The PDK used here is IHP SG13G2 with a modified .lib file: the timing, capacitance and power values were changed, while the .lef, .gds and wire RC files are unchanged. All results below are for the modified .lib, and differ from what the original PDK gives.

`src/rtl/irq_exc_ctrl.sv`:
```
// Exception/interrupt controller: merges MEM-stage exception vectors with
// synchronised, masked, fixed-priority external interrupts and tracks nesting.
module irq_exc_ctrl #(
  parameter int NUM_IRQ  = 3,
  parameter int VEC_W    = 5,
  parameter int VEC_BASE = 8,
  parameter int MAX_NEST = 4,
  parameter int HOLDOFF  = 2,
  localparam int DEPTH_W = $clog2(MAX_NEST + 1)
) (
  input  logic               clk,
  input  logic               rst,
  input  logic [NUM_IRQ-1:0] oint_n,
  input  logic               ie,
  input  logic               rfe,
  input  logic [VEC_W-1:0]   vector_mem,
  input  logic               mask_we,
  input  logic [NUM_IRQ-1:0] mask_wdata,
  output logic               exception,
  output logic [VEC_W-1:0]   vector,
  output logic [NUM_IRQ-1:0] iack_n,
  output logic [NUM_IRQ-1:0] mask,
  output logic [NUM_IRQ-1:0] pending,
  output logic [DEPTH_W-1:0] nest_depth,
  output logic               nest_ovf
);

  localparam int CH_W   = (NUM_IRQ > 1) ? $clog2(NUM_IRQ) : 1;
  localparam int LVL_W  = $clog2(NUM_IRQ + 1);
  localparam int SP_W   = (MAX_NEST > 1) ? $clog2(MAX_NEST) : 1;
  localparam int HCNT_W = (HOLDOFF > 1) ? $clog2(HOLDOFF) : 1;

  typedef struct packed {
    logic            ext;
    logic [CH_W-1:0] ch;
  } entry_t;

  typedef enum logic [1:0] {ACT_NONE, ACT_INT, ACT_POP, ACT_EXT} act_e;
  typedef enum logic {IDLE, HOLD} state_e;

  logic [NUM_IRQ-1:0] sync1, sync2;
  entry_t             stack [MAX_NEST];
  entry_t             push_entry;
  logic [LVL_W-1:0]   level;
  logic               win_valid;
  logic [CH_W-1:0]    win_ch;
  logic [NUM_IRQ-1:0] win_oh;
  act_e               act;
  state_e             state;
  logic [HCNT_W-1:0]  hold_cnt;
  logic               push;
  logic               stack_full;

  // NOTE: registered state uses non-blocking assignments so every flop samples
  // the pre-edge value of its source; blocking here would collapse the two
  // synchroniser stages into one.
  always_ff @(posedge clk or negedge rst) begin
    if (!rst) begin
      sync1 <= '1;
      sync2 <= '1;
    end else begin
      sync1 <= oint_n;
      sync2 <= sync1;
    end
  end

  always_ff @(posedge clk or negedge rst) begin
    if (!rst)         mask <= '0;
    else if (mask_we) mask <= mask_wdata;
  end

  assign pending = ~sync2 & ~mask;

  // Current level: channel of the topmost external entry, NUM_IRQ if none.
  // NOTE: every combinational output gets a default before any condition so
  // no path leaves it unassigned, which would infer a latch.
  always_comb begin
    level = LVL_W'(NUM_IRQ);
    for (int i = 0; i < MAX_NEST; i++) begin
      if (i < int'(nest_depth) && stack[i].ext) level = LVL_W'(stack[i].ch);
    end
  end

  always_comb begin
    win_valid = 1'b0;
    win_ch    = '0;
    win_oh    = '0;
    for (int k = 0; k < NUM_IRQ; k++) begin
      if (!win_valid && pending[k] && k < int'(level)) begin
        win_valid = 1'b1;
        win_ch    = CH_W'(k);
        win_oh[k] = 1'b1;
      end
    end
  end

  // Internal exceptions beat rfe, which beats any external take.
  always_comb begin
    act       = ACT_NONE;
    exception = 1'b0;
    vector    = '0;
    iack_n    = '1;
    if (rst) begin
      if (vector_mem != '0) begin
        act       = ACT_INT;
        exception = 1'b1;
        vector    = vector_mem;
      end else if (rfe) begin
        act = ACT_POP;
      end else if (ie && state == IDLE && nest_depth < DEPTH_W'(MAX_NEST) && win_valid) begin
        act       = ACT_EXT;
        exception = 1'b1;
        vector    = VEC_W'(VEC_BASE) + VEC_W'(win_ch);
        iack_n    = ~win_oh;
      end
    end
  end

  // Holdoff window after any exception covers the SR IE update latency.
  always_ff @(posedge clk or negedge rst) begin
    if (!rst) begin
      state    <= IDLE;
      hold_cnt <= '0;
    end else if (exception && HOLDOFF > 0) begin
      state    <= HOLD;
      hold_cnt <= HCNT_W'(HOLDOFF - 1);
    end else if (state == HOLD) begin
      if (hold_cnt == '0) state <= IDLE;
      else                hold_cnt <= hold_cnt - HCNT_W'(1);
    end
  end

  assign push       = (act == ACT_INT) || (act == ACT_EXT);
  assign stack_full = (nest_depth == DEPTH_W'(MAX_NEST));
  assign push_entry = '{ext: (act == ACT_EXT), ch: (act == ACT_EXT) ? win_ch : '0};

  always_ff @(posedge clk or negedge rst) begin
    if (!rst) begin
      nest_depth <= '0;
      nest_ovf   <= 1'b0;
    end else if (push) begin
      if (stack_full) nest_ovf <= 1'b1;
      else            nest_depth <= nest_depth + DEPTH_W'(1);
    end else if (act == ACT_POP && nest_depth != '0) begin
      nest_depth <= nest_depth - DEPTH_W'(1);
    end
  end

  // NOTE: the entry array has no reset; nest_depth gates every read, so
  // clearing nest_depth alone discards the whole stack.
  always_ff @(posedge clk) begin
    if (push && !stack_full) stack[nest_depth[SP_W-1:0]] <= push_entry;
  end

endmodule

```
`config.mk`:
```
export PLATFORM = ihp-sg13g2
export DESIGN_NAME = irq_exc_ctrl
export DESIGN_NICKNAME = d
export VERILOG_FILES = /design/src/rtl/irq_exc_ctrl.sv
export SDC_FILE = /design/constraint.sdc
export NUM_CORES = 1
export LEC_CHECK = 0
export ABC_CLOCK_PERIOD_IN_PS = 7000
export BUFFER_PORTS_ARGS = -buffer_cell sg13g2_buf_2
export CORE_MARGIN = 17
export CORE_UTILIZATION = 59
export DETAILED_ROUTE_END_ITERATION = 8
export LIB_FILES = /design/modified/sg13g2_stdcell_typ_1p20V_25C.lib
export PLACE_DENSITY = 0.87
export SYNTH_ARGS = -nofsm -noshare
export SYNTH_HDL_FRONTEND = slang
export SYNTH_SLANG_ARGS = --single-unit
export TNS_END_PERCENT = 5
```
`constraint.sdc`:
```
create_clock -name clk -period 7 [get_ports clk]
set_input_delay 0.7 -clock clk [delete_from_list [all_inputs] [get_ports clk]]
set_output_delay 0.7 -clock clk [all_outputs]
set_load 0.005 [all_outputs]
```
`ihp-sg13g2_excerpts/config.mk`:
```
# From ihp-sg13g2/config.mk (excerpt)
# A value set with ?= is a default, which the design's own settings replace.
export DONT_USE_CELLS += \
sg13g2_lgcp_1 \
sg13g2_sighold \
sg13g2_slgcp_1 \
sg13g2_dfrbp_2
export IO_PLACER_V ?= Metal2
export IO_PLACER_H ?= Metal3
export MIN_ROUTING_LAYER    ?= Metal2
export MAX_ROUTING_LAYER    ?= Metal5
```
`ihp-sg13g2_excerpts/tech.lef`:
```
# From ihp-sg13g2/lef/sg13g2_tech.lef (excerpt)
LAYER Metal1
  TYPE ROUTING ;
  DIRECTION HORIZONTAL ;
  PITCH 0.42 ;
  WIDTH 0.16 ;
END Metal1
LAYER Metal2
  TYPE ROUTING ;
  DIRECTION VERTICAL ;
  PITCH 0.48 ;
  WIDTH 0.20 ;
END Metal2
LAYER Metal3
  TYPE ROUTING ;
  DIRECTION HORIZONTAL ;
  PITCH 0.42 ;
  WIDTH 0.20 ;
END Metal3
LAYER Metal4
  TYPE ROUTING ;
  DIRECTION VERTICAL ;
  PITCH 0.48 ;
  WIDTH 0.20 ;
END Metal4
LAYER Metal5
  TYPE ROUTING ;
  DIRECTION HORIZONTAL ;
  PITCH 0.42 ;
  WIDTH 0.20 ;
END Metal5
# From ihp-sg13g2/lef/sg13g2_stdcell.lef (excerpt)
SITE CoreSite
  CLASS CORE ;
  SIZE 0.48 BY 3.78 ;
END CoreSite
```
`ihp-sg13g2_excerpts/setRC.tcl`:
```
# From ihp-sg13g2/setRC.tcl (excerpt)
# kohm/um and pF/um, for estimates until the routed wires are extracted.
set_layer_rc -layer Metal2 -resistance 2.53519E-03 -capacitance 1.69121E-04
set_layer_rc -layer Metal3 -resistance 1.54329E-03 -capacitance 1.82832E-04
set_layer_rc -layer Metal4 -resistance 6.31424E-04 -capacitance 1.66454E-04
set_layer_rc -layer Metal5 -resistance 6.84051E-04 -capacitance 8.57431E-05
set_wire_rc -signal -resistance 2.07259E-03 -capacitance 1.73072E-04
set_wire_rc -clock -resistance 2.48603E-03 -capacitance 1.44812E-04
```
`ihp-sg13g2_excerpts/modified/cells.lib`:
```
/* modified .lib: these are not the original PDK's values */
/* An excerpt, not the whole library; the values are the modified ones that the flow read. Cells:
   for some kinds of gate, the type with the most instances after synthesis of run 1. Some cells of
   the worst setup path after layout of run 1 are included. Delay tables are given for some arcs of
   that path, cut to the rows and columns near its slews and loads. Of an arc's conditions, only
   those that set its delay on the path are kept. Further tables are examples, with their first few
   index points only. Everything else is left out. */
/* /design/modified/sg13g2_stdcell_typ_1p20V_25C.lib (modified) */
library (sg13g2_stdcell_typ_1p20V_25C) {
  delay_model : table_lookup;
  capacitive_load_unit (1,pf);
  leakage_power_unit : "1pW";
  time_unit : "1ns";
  voltage_unit : "1V";
  nom_voltage : 1.2;
  power_lut_template (POWER_7x7ds1) {
    variable_1 : input_transition_time;
    variable_2 : total_output_net_capacitance;
  }
  lu_table_template (TIMING_DELAY_7x7ds1) {
    variable_1 : input_net_transition;
    variable_2 : total_output_net_capacitance;
  }
  power_lut_template (passive_POWER_7x1ds1) {
    variable_1 : input_transition_time;
  }
  cell (sg13g2_a21oi_1) {
    area : 9.072;
    cell_leakage_power : 218.651;
    pin (Y) {
      direction : "output";
      function : "!((A1*A2)+B1)";
    }
    pin (A1) {
      direction : "input";
      capacitance : 0.00355643;
    }
    pin (A2) {
      direction : "input";
      capacitance : 0.0035984;
    }
    pin (B1) {
      direction : "input";
      capacitance : 0.00339638;
    }
  }
  cell (sg13g2_a22oi_1) {
    area : 10.8486;
    pin (Y) {
      direction : "output";
      function : "!((A1*A2)+(B1*B2))";
      timing () {
        related_pin : "B1";
        timing_sense : negative_unate;
        timing_type : combinational;
        when : "(A1 * !A2)";
        cell_fall (TIMING_DELAY_7x7ds1) {
          index_1 ("0.0186, 0.0966");
          index_2 ("0.001, 0.0234, 0.039");
          values ( \
            "0.0644348, 0.217338, 0.322165", \
            "0.106721, 0.278431, 0.38448" \
          );
        }
      }
    }
    pin (A1) {
      direction : "input";
      capacitance : 0.00366226;
    }
    pin (A2) {
      direction : "input";
      capacitance : 0.00365291;
    }
    pin (B1) {
      direction : "input";
      capacitance : 0.00358469;
    }
    pin (B2) {
      direction : "input";
      capacitance : 0.00355816;
    }
  }
  cell (sg13g2_and2_1) {
    area : 9.072;
    cell_leakage_power : 198.158;
    pin (X) {
      direction : "output";
      function : "(A*B)";
      timing () {
        related_pin : "A";
        timing_sense : positive_unate;
        timing_type : combinational;
        cell_rise (TIMING_DELAY_7x7ds1) {
          index_1 ("0.0186, 0.0966");
          index_2 ("0.001, 0.0234");
          values ( \
            "0.104087, 0.212079", \
            "0.154625, 0.264145" \
          );
        }
      }
    }
    pin (A) {
      direction : "input";
      capacitance : 0.00340703;
    }
    pin (B) {
      direction : "input";
      capacitance : 0.0033984;
    }
  }
  cell (sg13g2_buf_1) {
    area : 7.2576;
    pin (X) {
      direction : "output";
      function : "A";
      timing () {
        related_pin : "A";
        timing_sense : positive_unate;
        timing_type : combinational;
        cell_rise (TIMING_DELAY_7x7ds1) {
          index_1 ("0.0186, 0.0966, 0.174, 0.3294");
          index_2 ("0.0234, 0.039, 0.0648");
          values ( \
            "0.151063, 0.208147, 0.302373", \
            "0.195489, 0.252666, 0.346744", \
            "0.22372, 0.280789, 0.375025", \
            "0.265542, 0.322504, 0.416314" \
          );
        }
      }
    }
    pin (A) {
      direction : "input";
      capacitance : 0.00203705;
    }
  }
  cell (sg13g2_buf_8) {
    area : 23.5872;
    cell_leakage_power : 914.351;
    pin (X) {
      direction : "output";
      function : "A";
    }
    pin (A) {
      direction : "input";
      capacitance : 0.0077092;
    }
  }
  cell (sg13g2_dfrbpq_1) {
    area : 48.9888;
    cell_leakage_power : 1409.02;
    pin (Q) {
      direction : "output";
      function : "IQ";
      timing () {
        related_pin : "CLK";
        timing_sense : non_unate;
        timing_type : rising_edge;
        cell_rise (TIMING_DELAY_7x7ds1) {
          index_1 ("0.0186, 0.0966, 0.174, 0.3294");
          index_2 ("0.0234, 0.039, 0.0648");
          values ( \
            "0.245927, 0.294008, 0.373784", \
            "0.288269, 0.336479, 0.415857", \
            "0.316628, 0.364825, 0.444191", \
            "0.359284, 0.40759, 0.486941" \
          );
        }
      }
    }
    pin (CLK) {
      direction : "input";
      capacitance : 0.0034898;
      internal_power () {
        rise_power (passive_POWER_7x1ds1) {
          index_1 ("0.0186, 0.0966, 0.174");
          values ( \
            "0.0118201, 0.0114067, 0.011435" \
          );
        }
      }
    }
    pin (D) {
      direction : "input";
      capacitance : 0.00178872;
    }
    pin (RESET_B) {
      direction : "input";
      capacitance : 0.00640919;
    }
    ff (IQ,IQN) {
      clear : "RESET_B'";
      clocked_on : "CLK";
      next_state : "D";
    }
  }
  cell (sg13g2_inv_1) {
    area : 5.4432;
    cell_leakage_power : 129.157;
    pin (Y) {
      direction : "output";
      function : "!(A)";
      timing () {
        related_pin : "A";
        timing_sense : negative_unate;
        timing_type : combinational;
        cell_fall (TIMING_DELAY_7x7ds1) {
          index_1 ("0.174, 0.3294");
          index_2 ("0.001, 0.0234");
          values ( \
            "0.067041, 0.20202", \
            "0.0850776, 0.269777" \
          );
        }
      }
    }
    pin (A) {
      direction : "input";
      capacitance : 0.00369901;
    }
  }
  cell (sg13g2_mux2_1) {
    area : 18.144;
    cell_leakage_power : 317.777;
    pin (X) {
      direction : "output";
      function : "(!S*A0)+(S*A1)";
      timing () {
        related_pin : "A0";
        timing_sense : positive_unate;
        timing_type : combinational;
        cell_rise (TIMING_DELAY_7x7ds1) {
          index_1 ("0.0186, 0.0966, 0.174");
          index_2 ("0.001, 0.0234, 0.039");
          values ( \
            "0.117421, 0.222382, 0.288357", \
            "0.170204, 0.27566, 0.341778", \
            "0.206123, 0.312905, 0.379236" \
          );
        }
      }
      internal_power () {
        related_pin : "S";
        rise_power (POWER_7x7ds1) {
          index_1 ("0.0186, 0.0966");
          index_2 ("0.001, 0.0234, 0.039");
          values ( \
            "0.00989368, 0.0103085, 0.0103385", \
            "0.00979412, 0.0101879, 0.0102516" \
          );
        }
      }
    }
    pin (A0) {
      direction : "input";
      capacitance : 0.00342008;
    }
    pin (A1) {
      direction : "input";
      capacitance : 0.00354807;
    }
    pin (S) {
      direction : "input";
      capacitance : 0.00621188;
    }
  }
  cell (sg13g2_nand2_1) {
    area : 7.2576;
    cell_leakage_power : 176.303;
    pin (Y) {
      direction : "output";
      function : "!(A*B)";
      timing () {
        related_pin : "B";
        timing_sense : negative_unate;
        timing_type : combinational;
        cell_rise (TIMING_DELAY_7x7ds1) {
          index_1 ("0.174, 0.3294, 0.6408");
          index_2 ("0.001, 0.0234");
          values ( \
            "0.0830818, 0.211806", \
            "0.105905, 0.280162", \
            "0.133883, 0.379819" \
          );
        }
      }
    }
    pin (A) {
      direction : "input";
      capacitance : 0.00308795;
    }
    pin (B) {
      direction : "input";
      capacitance : 0.00318659;
    }
  }
  cell (sg13g2_nor2_1) {
    area : 7.2576;
    cell_leakage_power : 135.995;
    pin (Y) {
      direction : "output";
      function : "!(A+B)";
      timing () {
        related_pin : "A";
        timing_sense : negative_unate;
        timing_type : combinational;
        cell_rise (TIMING_DELAY_7x7ds1) {
          index_1 ("0.0186, 0.0966");
          index_2 ("0.001, 0.0234");
          values ( \
            "0.0784426, 0.323355", \
            "0.122692, 0.381555" \
          );
        }
      }
    }
    pin (A) {
      direction : "input";
      capacitance : 0.00282783;
    }
    pin (B) {
      direction : "input";
      capacitance : 0.00271473;
    }
  }
  cell (sg13g2_o21ai_1) {
    area : 9.072;
    cell_leakage_power : 282.407;
    pin (Y) {
      direction : "output";
      function : "!((A1+A2)*B1)";
      timing () {
        related_pin : "A2";
        timing_sense : negative_unate;
        timing_type : combinational;
        cell_fall (TIMING_DELAY_7x7ds1) {
          index_1 ("0.6408, 1.263");
          index_2 ("0.0234, 0.039");
          values ( \
            "0.377317, 0.489713", \
            "0.494966, 0.643669" \
          );
        }
      }
      internal_power () {
        related_pin : "B1";
        rise_power (POWER_7x7ds1) {
          index_1 ("0.0186, 0.0966, 0.174");
          index_2 ("0.001, 0.0234, 0.039");
          values ( \
            "0.00101842, 0.00132726, 0.00132267", \
            "0.000926194, 0.00118532, 0.00120876", \
            "0.00101536, 0.00109833, 0.00118033" \
          );
        }
      }
    }
    pin (A1) {
      direction : "input";
      capacitance : 0.00401214;
    }
    pin (A2) {
      direction : "input";
      capacitance : 0.00397531;
    }
    pin (B1) {
      direction : "input";
      capacitance : 0.00381946;
    }
  }
  cell (sg13g2_or2_1) {
    area : 9.072;
    cell_leakage_power : 162.002;
    pin (X) {
      direction : "output";
      function : "(A+B)";
    }
    pin (A) {
      direction : "input";
      capacitance : 0.00313531;
    }
    pin (B) {
      direction : "input";
      capacitance : 0.00291734;
    }
  }
  cell (sg13g2_or2_2) {
    area : 10.8864;
    pin (X) {
      direction : "output";
      function : "(A+B)";
      timing () {
        related_pin : "B";
        timing_sense : positive_unate;
        timing_type : combinational;
        cell_rise (TIMING_DELAY_7x7ds1) {
          index_1 ("0.0966, 0.174, 0.3294");
          index_2 ("0.001, 0.0468");
          values ( \
            "0.136051, 0.23198", \
            "0.170864, 0.269607", \
            "0.220977, 0.325684" \
          );
        }
      }
    }
    pin (A) {
      direction : "input";
      capacitance : 0.00311923;
    }
    pin (B) {
      direction : "input";
      capacitance : 0.00290021;
    }
  }
  cell (sg13g2_tiehi) {
    area : 7.2576;
    cell_leakage_power : 97.551;
    pin (L_HI) {
      direction : "output";
      function : "1";
    }
  }
  cell (sg13g2_xnor2_1) {
    area : 14.5152;
    cell_leakage_power : 266.831;
    pin (Y) {
      direction : "output";
      function : "!(A^B)";
      timing () {
        related_pin : "A";
        timing_sense : non_unate;
        timing_type : combinational;
        cell_rise (TIMING_DELAY_7x7ds1) {
          index_1 ("0.0186, 0.0966, 0.174");
          index_2 ("0.001, 0.0234, 0.039");
          values ( \
            "0.0663632, 0.227426, 0.337143", \
            "0.0999641, 0.266671, 0.376832", \
            "0.120838, 0.300568, 0.41168" \
          );
        }
      }
    }
    pin (A) {
      direction : "input";
      capacitance : 0.00612775;
    }
    pin (B) {
      direction : "input";
      capacitance : 0.00554626;
    }
  }
}
```
The following results are with the modified .lib, not the original.
# After elaboration in Yosys (flattened, before gate mapping)
# Memory sizes are Yosys's and may differ from the RTL's.
# Index checks and enable logic that the tools add are counted.
# op_classes
n_addsub	4
n_bitwise	5
n_eq_ne	5
n_lt_le_gt_ge	8
n_reduce_logical	24
mux	39
# ops
op	n
two-way mux 3 bit	7
two-way mux 2 bit	10
two-way mux 5 bit	4
two-way mux 1 bit	18
logical AND 1 bit	14
NOT 3 bit	3
less-than comparator 1 x 3 -> 1 bit (first input constant)	2
less-than comparator 2 x 3 -> 1 bit (first input constant)	2
adder 4 x 2 -> 5 bit (first input constant)	1
nonzero test 5 bit	1
equality test 2 bit (second input constant)	2
less-than comparator 1 x 2 -> 1 bit (first input constant)	2
AND reduction 2 bit	2
nonzero test 2 bit	2
adder 3 x 1 -> 3 bit (second input constant)	1
AND 3 bit	1
equality test 3 bit (second input constant)	1
zero test 1 bit	3
less-than comparator 3 bit (second input constant)	1
nonzero test 3 bit	1
subtractor 3 x 1 -> 3 bit (second input constant)	1
equality test 2 x 1 -> 1 bit (second input constant)	1
less-than comparator 2 bit (first input constant)	1
inequality test 2 bit (second input constant)	1
3 further kinds	3
# word_totals
ramBits	12
mem_count	1
out_inout_bits	19
reg_bits	15
input_bits	16
# mem_list
name	depth	width	read_ports	rd_clocked_by_memory_dff	wr	line	source
stack	4	3	4	0	1	42	entry_t stack [MAX_NEST];

# Depth between registers and ports, before layout
# Gate-level depths: netlist of run 1.
# logic_depth
ltp_word	27
mapped_depth	10

# Worst setup path after synthesis of run 1
# Ideal clock, no wire load.
# synth_path
path_kind	input -> output
startpoint	input port ie
endpoint	output port vector[1]
path_buffers	0
t_arrival_ns	2.443
t_required_ns	6.300
cell_stages	7
setup_slack_ns	3.857
path_cell_list	inv_1 -> nor4_1 -> nand2_1 -> nor2_1 -> nand3b_1 -> nor3_2 -> a21o_1
# synth_via
elab_chain_cells	7
# synth_lines
item	line	source
start, declared	14	input logic ie,
logical AND 1 bit (3 in series)	110	end else if (ie && state == IDLE && nest_depth < DEPTH_W'(MAX_NEST) && win_valid) begin
two-way mux 5 bit	110	
two-way mux 5 bit	108	end else if (rfe) begin
two-way mux 5 bit	104	if (vector_mem != '0) begin
two-way mux 5 bit	103	if (rst) begin
end, declared	20	output logic [VEC_W-1:0] vector,
# Every way passes these cells.

# Worst setup path in the final report of run 1
# layout_path
startpoint	register nest_depth[2]
endpoint	output port exception
# layout_via
elab_chain_cells	22
word_cells_on_any_way	32
cone_classes	order compare: 8; mux: 11; reduce/logical: 13
# layout_lines
item	line	source
start, declared	24	output logic [DEPTH_W-1:0] nest_depth,
start signal, assigned	143	else nest_depth <= nest_depth + DEPTH_W'(1);
start signal, assigned	145	nest_depth <= nest_depth - DEPTH_W'(1);
less-than comparator 1 x 3 -> 1 bit	80	if (i < int'(nest_depth) && stack[i].ext) level = LVL_W'(stack[i].ch);
logical AND 1 bit	80	
two-way mux 2 bit (4 in series)	80	
less-than comparator 1 x 2 -> 1 bit	89	if (!win_valid && pending[k] && k < int'(level)) begin
logical AND 1 bit	89	
two-way mux 1 bit	89	
zero test 1 bit	89	
logical AND 1 bit (2 in series)	89	
two-way mux 1 bit	89	
zero test 1 bit	89	
logical AND 1 bit (2 in series)	89	
two-way mux 1 bit	89	
logical AND 1 bit (*)	110	
two-way mux 1 bit (*)	110	
two-way mux 1 bit (*)	108	
two-way mux 1 bit (*)	104	
two-way mux 1 bit (*)	103	
end, declared	19	output logic exception,
# Every way passes the cells marked *; elsewhere a longest branch is shown, timed or not.

# Cells and area after synthesis of run 1, for the excerpt's cell types
# synth_cell_usage
lib_cell	n	total_area_um2
dfrbpq_1	27	1322.7
inv_1	18	98.0
o21ai_1	14	127.0
mux2_1	10	181.4
nand2_1	10	72.6
a21oi_1	9	81.6
nor2_1	8	58.1
and2_1	5	45.4
buf_8	3	70.8
a22oi_1	3	32.5
or2_1	2	18.1
buf_1	2	14.5
xnor2_1	1	14.5
or2_2	1	10.9
tiehi	1	7.3
other types (16)	47	555.2
all cells	161	2710.6

# Cell delays on the worst setup path of the routed design of run 1
# Loads are pin plus wire capacitance. Wire resistance can move a delay away from a plain table lookup.
# layout_launch
path_kind	register -> output
launch_clock_arrival_ns	0.3109
# layout_path_arcs
lib_cell	pins	edge_in_out	input_wire_delay_ns	input_slew_ns	fanout	output_load_pF	arc_delay_ns
dfrbpq_1	CLK->Q	rise->rise	0.0000	0.1438	7	0.0321	0.3324
buf_1	A->X	rise->rise	0.0002	0.1506	8	0.0393	0.2732
or2_2	B->X	rise->rise	0.0003	0.2168	3	0.0144	0.2140
a22oi_1	B1->Y	rise->fall	0.0002	0.0643	1	0.0046	0.1158
o21ai_1	A2->Y	fall->rise	0.0000	0.1242	2	0.0147	0.2384
a21oi_2	A1->Y	rise->fall	0.0002	0.2183	3	0.0132	0.2052
a221oi_1	A1->Y	fall->rise	0.0001	0.1417	6	0.0290	0.6562
o21ai_1	A2->Y	rise->fall	0.0003	0.6782	7	0.0326	0.4517
nand2_1	B->Y	fall->rise	0.0003	0.4367	3	0.0144	0.2347
inv_1	A->Y	rise->fall	0.0001	0.1860	2	0.0083	0.1136
buf_2	A->X	fall->fall	0.0000	0.0799	1	0.0077	0.1293
# layout_capture
t_arrival_ns	3.2773
t_required_ns	6.3000
setup_slack_ns	3.0227

The following results are with the modified .lib, not the original.
==> results of run 1 <==
worst max-delay path, cell delays in order, from the launching register on:
cell	delay (ns)
dfrbpq_1	0.33
buf_1	0.27
or2_2	0.21
a22oi_1	0.12
o21ai_1	0.24
a21oi_2	0.21
a221oi_1	0.66
o21ai_1	0.45
nand2_1	0.23
inv_1	0.11
buf_2	0.13
logic make-up (layout without fill, tap and decap cells):
family / Yosys count / after routing / synth area share [%]
buffers and inverters: 23 / 65 / 6.76
AOI/OAI and AO/OA: 32 / 32 / 11.8
xor gates and xnor gates: 1 / 1 / 0.535
muxes: 14 / 14 / 9.64
DFF: 27 / 27 / 48.8
other: 1 / 12 / 0.268
and+or+nand+nor: 63 / 63 / 22.2
registers in the layout (all words and copies together), names as in the netlist:
name / cells
sync2: 3
state: 1
nest_depth: 3
hold_cnt: 1
mask: 3
sync1: 3
stack: 12
nest_ovf: 1
routing by layer:
| layer | wire, um | vias up | track usage, % |
|---|---|---|---|
| Metal5 | 0 | - | 0 |
| Metal4 | 302 | 0 | 0.377 |
| Metal3 | 1960 | 57 | 9.49 |
| Metal2 | 2930 | 579 | 20.2 |
| Metal1 | - | 669 | - |
final cells by class:
cell class                      count  area share, %
Clock inverter                      1          0.175
Tie cell                           12           2.80
Sequential cell                    27           42.5
Inverter                           18           3.15
Multi-Input combinational cell    110           38.4
Clock buffer                        5           1.46
Timing Repair Buffer               41           11.5
path summary, 6_finish.rpt:
kind | start | endpoint | slack, ns | cells past startpoint
setup / recovery | nest_depth[2] | exception | 3.02 | 10
hold / removal | sync1[1] | sync2[1] | 0.23 | 0
setup reg to reg | nest_depth[2] | stack[2][1] | 3.66 | 9
hold reg to reg | sync1[1] | sync2[1] | 0.23 | 0
max in group asynchronous | rst | mask[0] | 5.59 | 3
min in group asynchronous | rst | nest_depth[2] | 0.66 | 1
metrics by stage:
stage | hold slack [ns] | power (mW) | std cells
floorplan | 0.206 | 0.318 | 172
global placement | 0.206 | 0.332 | 208
detailed placement | 0.207 | 0.336 | 208
CTS | 0.233 | 0.379 | 214
global route | 0.244 | 0.394 | 214
finish | 0.235 | 0.380 | 214
Yosys cell counts:
| master | instances |
|---|---|
| nand3_1 | 9 |
| nand2_1 | 10 |
| tiehi | 1 |
| buf_8 | 3 |
| nor2_1 | 8 |
| and2_1 | 5 |
| nor3_2 | 2 |
| buf_1 | 2 |
| or4_1 | 1 |
| o21ai_1 | 14 |
| a21oi_2 | 1 |
| a21o_1 | 4 |
| or2_1 | 2 |
| nor2b_1 | 5 |
| nand4_1 | 3 |
| a22oi_1 | 3 |
| inv_1 | 18 |
| dfrbpq_1 | 27 |
| or2_2 | 1 |
| xnor2_1 | 1 |
| nor3_1 | 3 |
| a21oi_1 | 9 |
| or3_1 | 1 |
| mux2_2 | 4 |
| or3_2 | 1 |
| nor4_1 | 2 |
| nand2b_1 | 4 |
| nand3b_1 | 4 |
| a221oi_1 | 1 |
| and3_1 | 2 |
| mux2_1 | 10 |
power by group through the flow:
stage	Combinational (mW)	Sequential, mW	Clock, mW
2_1_floorplan	0.0674	0.250	0
3_3_place_gp	0.0785	0.253	0
3_5_place_dp	0.0820	0.254	0
4_1_cts	0.0822	0.248	0.0489
5_1_grt	0.0908	0.250	0.0537
6_report	0.0830	0.248	0.0484
==> results.tsv, run 1 <==
stage	metric	value	unit
place	dpl ws	3.28	ns
floorplan	chip height	102	um
worst_setup_path	CP startpoint kind	flop	
clocking	# resized after CTS	0	
floorplan	Initial Utilization	62.8	%
clocking	CTS Root Cell	buf_2	
floorplan	tap cell count	0	
cells_and_area	area taken by multi-input logic gates	1200	um^2
power	Leak	166	nW
floorplan	Die Area	10400	um^2
worst_setup_path	CP Class	reg -> out	
clocking	CTS Hold Bufs	0	
sta	Final Hold Viols	0	
cells_and_area	Area Overhead vs Synth	14.9	%
sta	period utilisation layout	56.8	%
sta	Setup Total Neg Slack	0	ns
min_path	Hold Crit Class	reg -> reg	
logic_synthesis	Synth Area per Inst	16.8	um^2
logic_synthesis	post-synth top area cell	dfrbpq_1	
drt	iteration count of the initial detailed-routing pass	4	
clocking	worst skew pair latency	0.31	ns
cells_and_area	fin util	72.1	%
power	maximum vdd drop	1430	uV
global_route	GRT Residual Overflow	0	
logic_synthesis	Synth area leaders	dfrbpq_1, mux2_1, o21ai_1	
sta	Fmax	251	MHz
floorplan	Die X	102	um
global_route	vias in the first global route	1299	
sta	max-slew violations	0	
drt	Via density	6.10	
drt	Vias	1305	
global_route	largest net degree at the start of global routing	9	
global_route	Total GRT Usage	7.12	%
flow_run	maxcap violations	0	
power	Clock Power Share	12.7	%
power	Pint	0.281	mW
cells_and_area	final instance area	3120	um^2
clocking	CTS max path bufs	2	
sta	Tmin final	3.98	ns
sta	worst-margin pin slew	0.927	ns
sta	endpoints failing setup	0	
logic_synthesis	post-synthesis cell area	2710	um^2
place	dpl hpwl	4.22	mm
place	Placer Congestion	0.480	
floorplan	IO Count	35	
cells_and_area	most frequent cells in the layout	buf_2, dfrbpq_1, inv_1, o21ai_1, tiehi	
power	Comb pwr share	21.9	%
sta	pins over their fanout limit	0	
place	IO Port Bufs	34	
logic_synthesis	Mapped Cells	161	
sta	unrepaired setup endpoints after global routing	no	
cells_and_area	fillers	208	
clocking	clock transition at the registers of the reported paths	0.14	ns
floorplan	core area	4320	um^2
drt	drt drc	0	
sta	Rel. slew slack	63.0	%
power	P_sw	0.0980	mW
global_route	first-pass GRT wire length	8.30	mm
cells_and_area	ANT cells	0	
power	Reg power frac	65.4	%
power	Sw Share	25.8	%
clocking	Num CTS Buffers	5	
logic_synthesis	sequential-to-total area share from yosys stat	48.8	%
drt	post-route ant nets	0	
logic_synthesis	Synth top area share	48.8	%
logic_synthesis	#FFs+latches synth	27	
worst_setup_path	Critical Path End Type	output pin	
clocking	CTS Sinks	27	
cells_and_area	most common cell after layout, fill and taps aside	buf_2	
cells_and_area	layout net count	231	
drt	Avg WL per Cell	24.3	um
global_route	initial antenna violation count	0	
worst_setup_path	maximum fanout along the worst path	8	
outcome	status	completed	
sta	final worst slack	3.02	ns
drt	final WL	5.19	mm
cells_and_area	FF/Latch Area	1320	um^2
worst_setup_path	WP data arrival	3.28	ns
logic_synthesis	Cell variety after synth	31	
cells_and_area	share of layout cells above drive strength 1	22.4	%
clocking	# Post-CTS Setup Buffers	0	
logic_synthesis	YS warnings	1	
sta	clock skew	0.0376	ns
clocking	H-tree Lvls	2	
worst_setup_path	CP Data Required Time	6.30	ns
power	pwr dens	122	nW/um^2
clocking	TritonCTS clock tree	built	
floorplan	Rows	17	
place	placed instance area	3060	um^2
drt	initial DRC count	94	
(Power assumes the default switching activity.)
==> run 2: changes to the inputs <==
--- a/config.mk
+++ b/config.mk
@@ -5,13 +5,13 @@
 export SDC_FILE = /design/constraint.sdc
 export NUM_CORES = 1
 export LEC_CHECK = 0
-export ABC_CLOCK_PERIOD_IN_PS = 7000
+export ABC_CLOCK_PERIOD_IN_PS = 3600
 export BUFFER_PORTS_ARGS = -buffer_cell sg13g2_buf_2
 export CORE_MARGIN = 17
-export CORE_UTILIZATION = 59
+export CORE_UTILIZATION = 49
 export DETAILED_ROUTE_END_ITERATION = 8
 export LIB_FILES = /design/modified/sg13g2_stdcell_typ_1p20V_25C.lib
-export PLACE_DENSITY = 0.87
+export PLACE_DENSITY = 0.77
 export SYNTH_ARGS = -nofsm -noshare
 export SYNTH_HDL_FRONTEND = slang
 export SYNTH_SLANG_ARGS = --single-unit
==> constraint.sdc (replaced) <==
create_clock -name clk -period 3.6 [get_ports clk]
set_input_delay 0.36 -clock clk [delete_from_list [all_inputs] [get_ports clk]]
set_output_delay 0.36 -clock clk [all_outputs]
set_load 0.005 [all_outputs]
The following results are with the modified .lib, not the original.
==> results.tsv, run 2 (synthesis results as in run 1) <==
stage	metric	value	unit
outcome	status	completed	
drt	initial DRC count	58	
floorplan	IO Count	35	
sta	max-slew violations	0	
global_route	vias in the first global route	1415	
place	IO Port Bufs	34	
worst_setup_path	Critical Path End Type	output pin	
worst_setup_path	CP Data Required Time	3.24	ns
floorplan	Die X	108	um
global_route	largest net degree at the start of global routing	9	
min_path	Hold Crit Class	in -> reg	
sta	clock skew	0.00944	ns
cells_and_area	fin util	59.6	%
clocking	TritonCTS clock tree	built	
power	maximum vdd drop	3150	uV
sta	Rel. slew slack	73.7	%
drt	final WL	5.51	mm
worst_setup_path	Cell Chain, Critical Path	buf_1, or3_2, nand4_1, o21ai_1, nand3_1, a221oi_1, o21ai_1, nand2_1, inv_1, buf_2	
flow_run	maxcap violations	0	
drt	post-route ant nets	0	
cells_and_area	fillers	287	
floorplan	chip height	108	um
place	Placer Congestion	0.487	
worst_setup_path	slowest CP cell	a221oi_1	
drt	iteration count of the initial detailed-routing pass	4	
clocking	clock transition at the registers of the reported paths	0.08	ns
floorplan	Rows	19	
drt	Avg WL per Cell	25.4	um
cells_and_area	max reg flops	12	
sta	unrepaired setup endpoints after global routing	no	
drt	Vias	1374	
sta	Tmin final	3.31	ns
global_route	Total GRT Usage	6.91	%
global_route	first-pass GRT wire length	8.99	mm
worst_setup_path	WP data arrival	2.95	ns
floorplan	Initial Utilization	51.1	%
power	Leak	262	nW
sta	period utilisation layout	92.0	%
worst_setup_path	CP Class	reg -> out	
clocking	H-tree Lvls	2	
cells_and_area	layout net count	234	
clocking	worst skew pair latency	0.28	ns
floorplan	tap cell count	0	
worst_setup_path	Max stage delay on crit path	0.47	ns
sta	Final Hold Viols	0	
cells_and_area	most frequent cells in the layout	buf_2, dfrbpq_1, inv_1, o21ai_1, tiehi	
drt	Via density	6.33	
sta	pins over their fanout limit	0	
floorplan	Die Area	11700	um^2
floorplan	core area	5310	um^2
clocking	CTS Root Cell	buf_4	
worst_setup_path	maximum fanout along the worst path	8	
cells_and_area	final instance area	3160	um^2
sta	Fmax	302	MHz
cells_and_area	Area Overhead vs Synth	16.7	%
sta	endpoints failing setup	0	
cells_and_area	share of layout cells above drive strength 1	22.1	%
cells_and_area	ANT cells	0	
sta	worst hold slack	0.221	ns
global_route	GRT Residual Overflow	0	
global_route	initial antenna violation count	0	
worst_setup_path	CP startpoint kind	flop	
clocking	CTS max path bufs	2	
power	pwr dens	241	nW/um^2
sta	Setup Total Neg Slack	0	ns
clocking	CTS Sinks	27	
sta	worst-margin pin slew	0.658	ns
place	dpl hpwl	4.46	mm
place	placed instance area	3090	um^2
clocking	# Post-CTS Setup Buffers	0	
clocking	CTS Hold Bufs	0	
drt	drt drc	0	
clocking	Num CTS Buffers	5	
clocking	# resized after CTS	0	
worst_setup_path	Worst path most repeated cell	o21ai_1	
cells_and_area	most common cell after layout, fill and taps aside	buf_2	
## run 2: layout make-up
cell class                      count  area, um^2  area share (%)
Sequential cell                    27        1320            41.8
Tie cell                           12        87.1            2.75
Multi-Input combinational cell    110        1200            37.8
Clock inverter                      1        5.44           0.172
Timing Repair Buffer               44         381            12.0
Clock buffer                        5        72.6            2.29
Inverter                           18        98.0            3.10
## run 2: metrics by stage
| stage | total power [mW] | setup slack [ns] | instances |
|---|---|---|---|
| floorplan | 0.618 | 1.03 | 172 |
| global placement | 0.647 | 0.706 | 211 |
| detailed placement | 0.656 | 0.585 | 211 |
| CTS | 0.768 | 0.304 | 217 |
| global route | 0.798 | 0.000663 | 217 |
| finish | 0.763 | 0.287 | 217 |
## run 2: critical path, delay by kind of cell (launching register included)
family	cells	cell delay (ns)
AO/OA/AOI/OAI	3	0.98
buffers and inverters	3	0.49
flip-flops	1	0.32
AND/OR/NAND/NOR	4	0.87
## run 2: metal layers
metal	routed length [um]	GRT usage, %	vias to the layer above	share of wire (%)
Metal2	2950	18.6	618	54
Metal5	1	0	-	0.018
Metal1	-	-	677	-
Metal4	377	0.691	2	6.8
Metal3	2180	9.71	77	40
## run 2: final timing paths
check | startpoint | end | slack [ns] | cells past startpoint
max in group asynchronous | rst | nest_depth[0] | 2.78 | 3
min in group asynchronous | rst | nest_depth[1] | 0.33 | 1
min | oint_n[2] | sync1[2] | 0.22 | 2
max | nest_depth[0] | exception | 0.29 | 10
max reg2reg | nest_depth[0] | stack[2][2] | 0.57 | 9
min reg2reg | sync1[1] | sync2[1] | 0.23 | 0
## run 2: power breakdown
group          switching [mW]  internal, mW
Clock                  0.0701        0.0441
Sequential             0.0274         0.461
Combinational          0.0947        0.0653
Total                   0.192         0.571
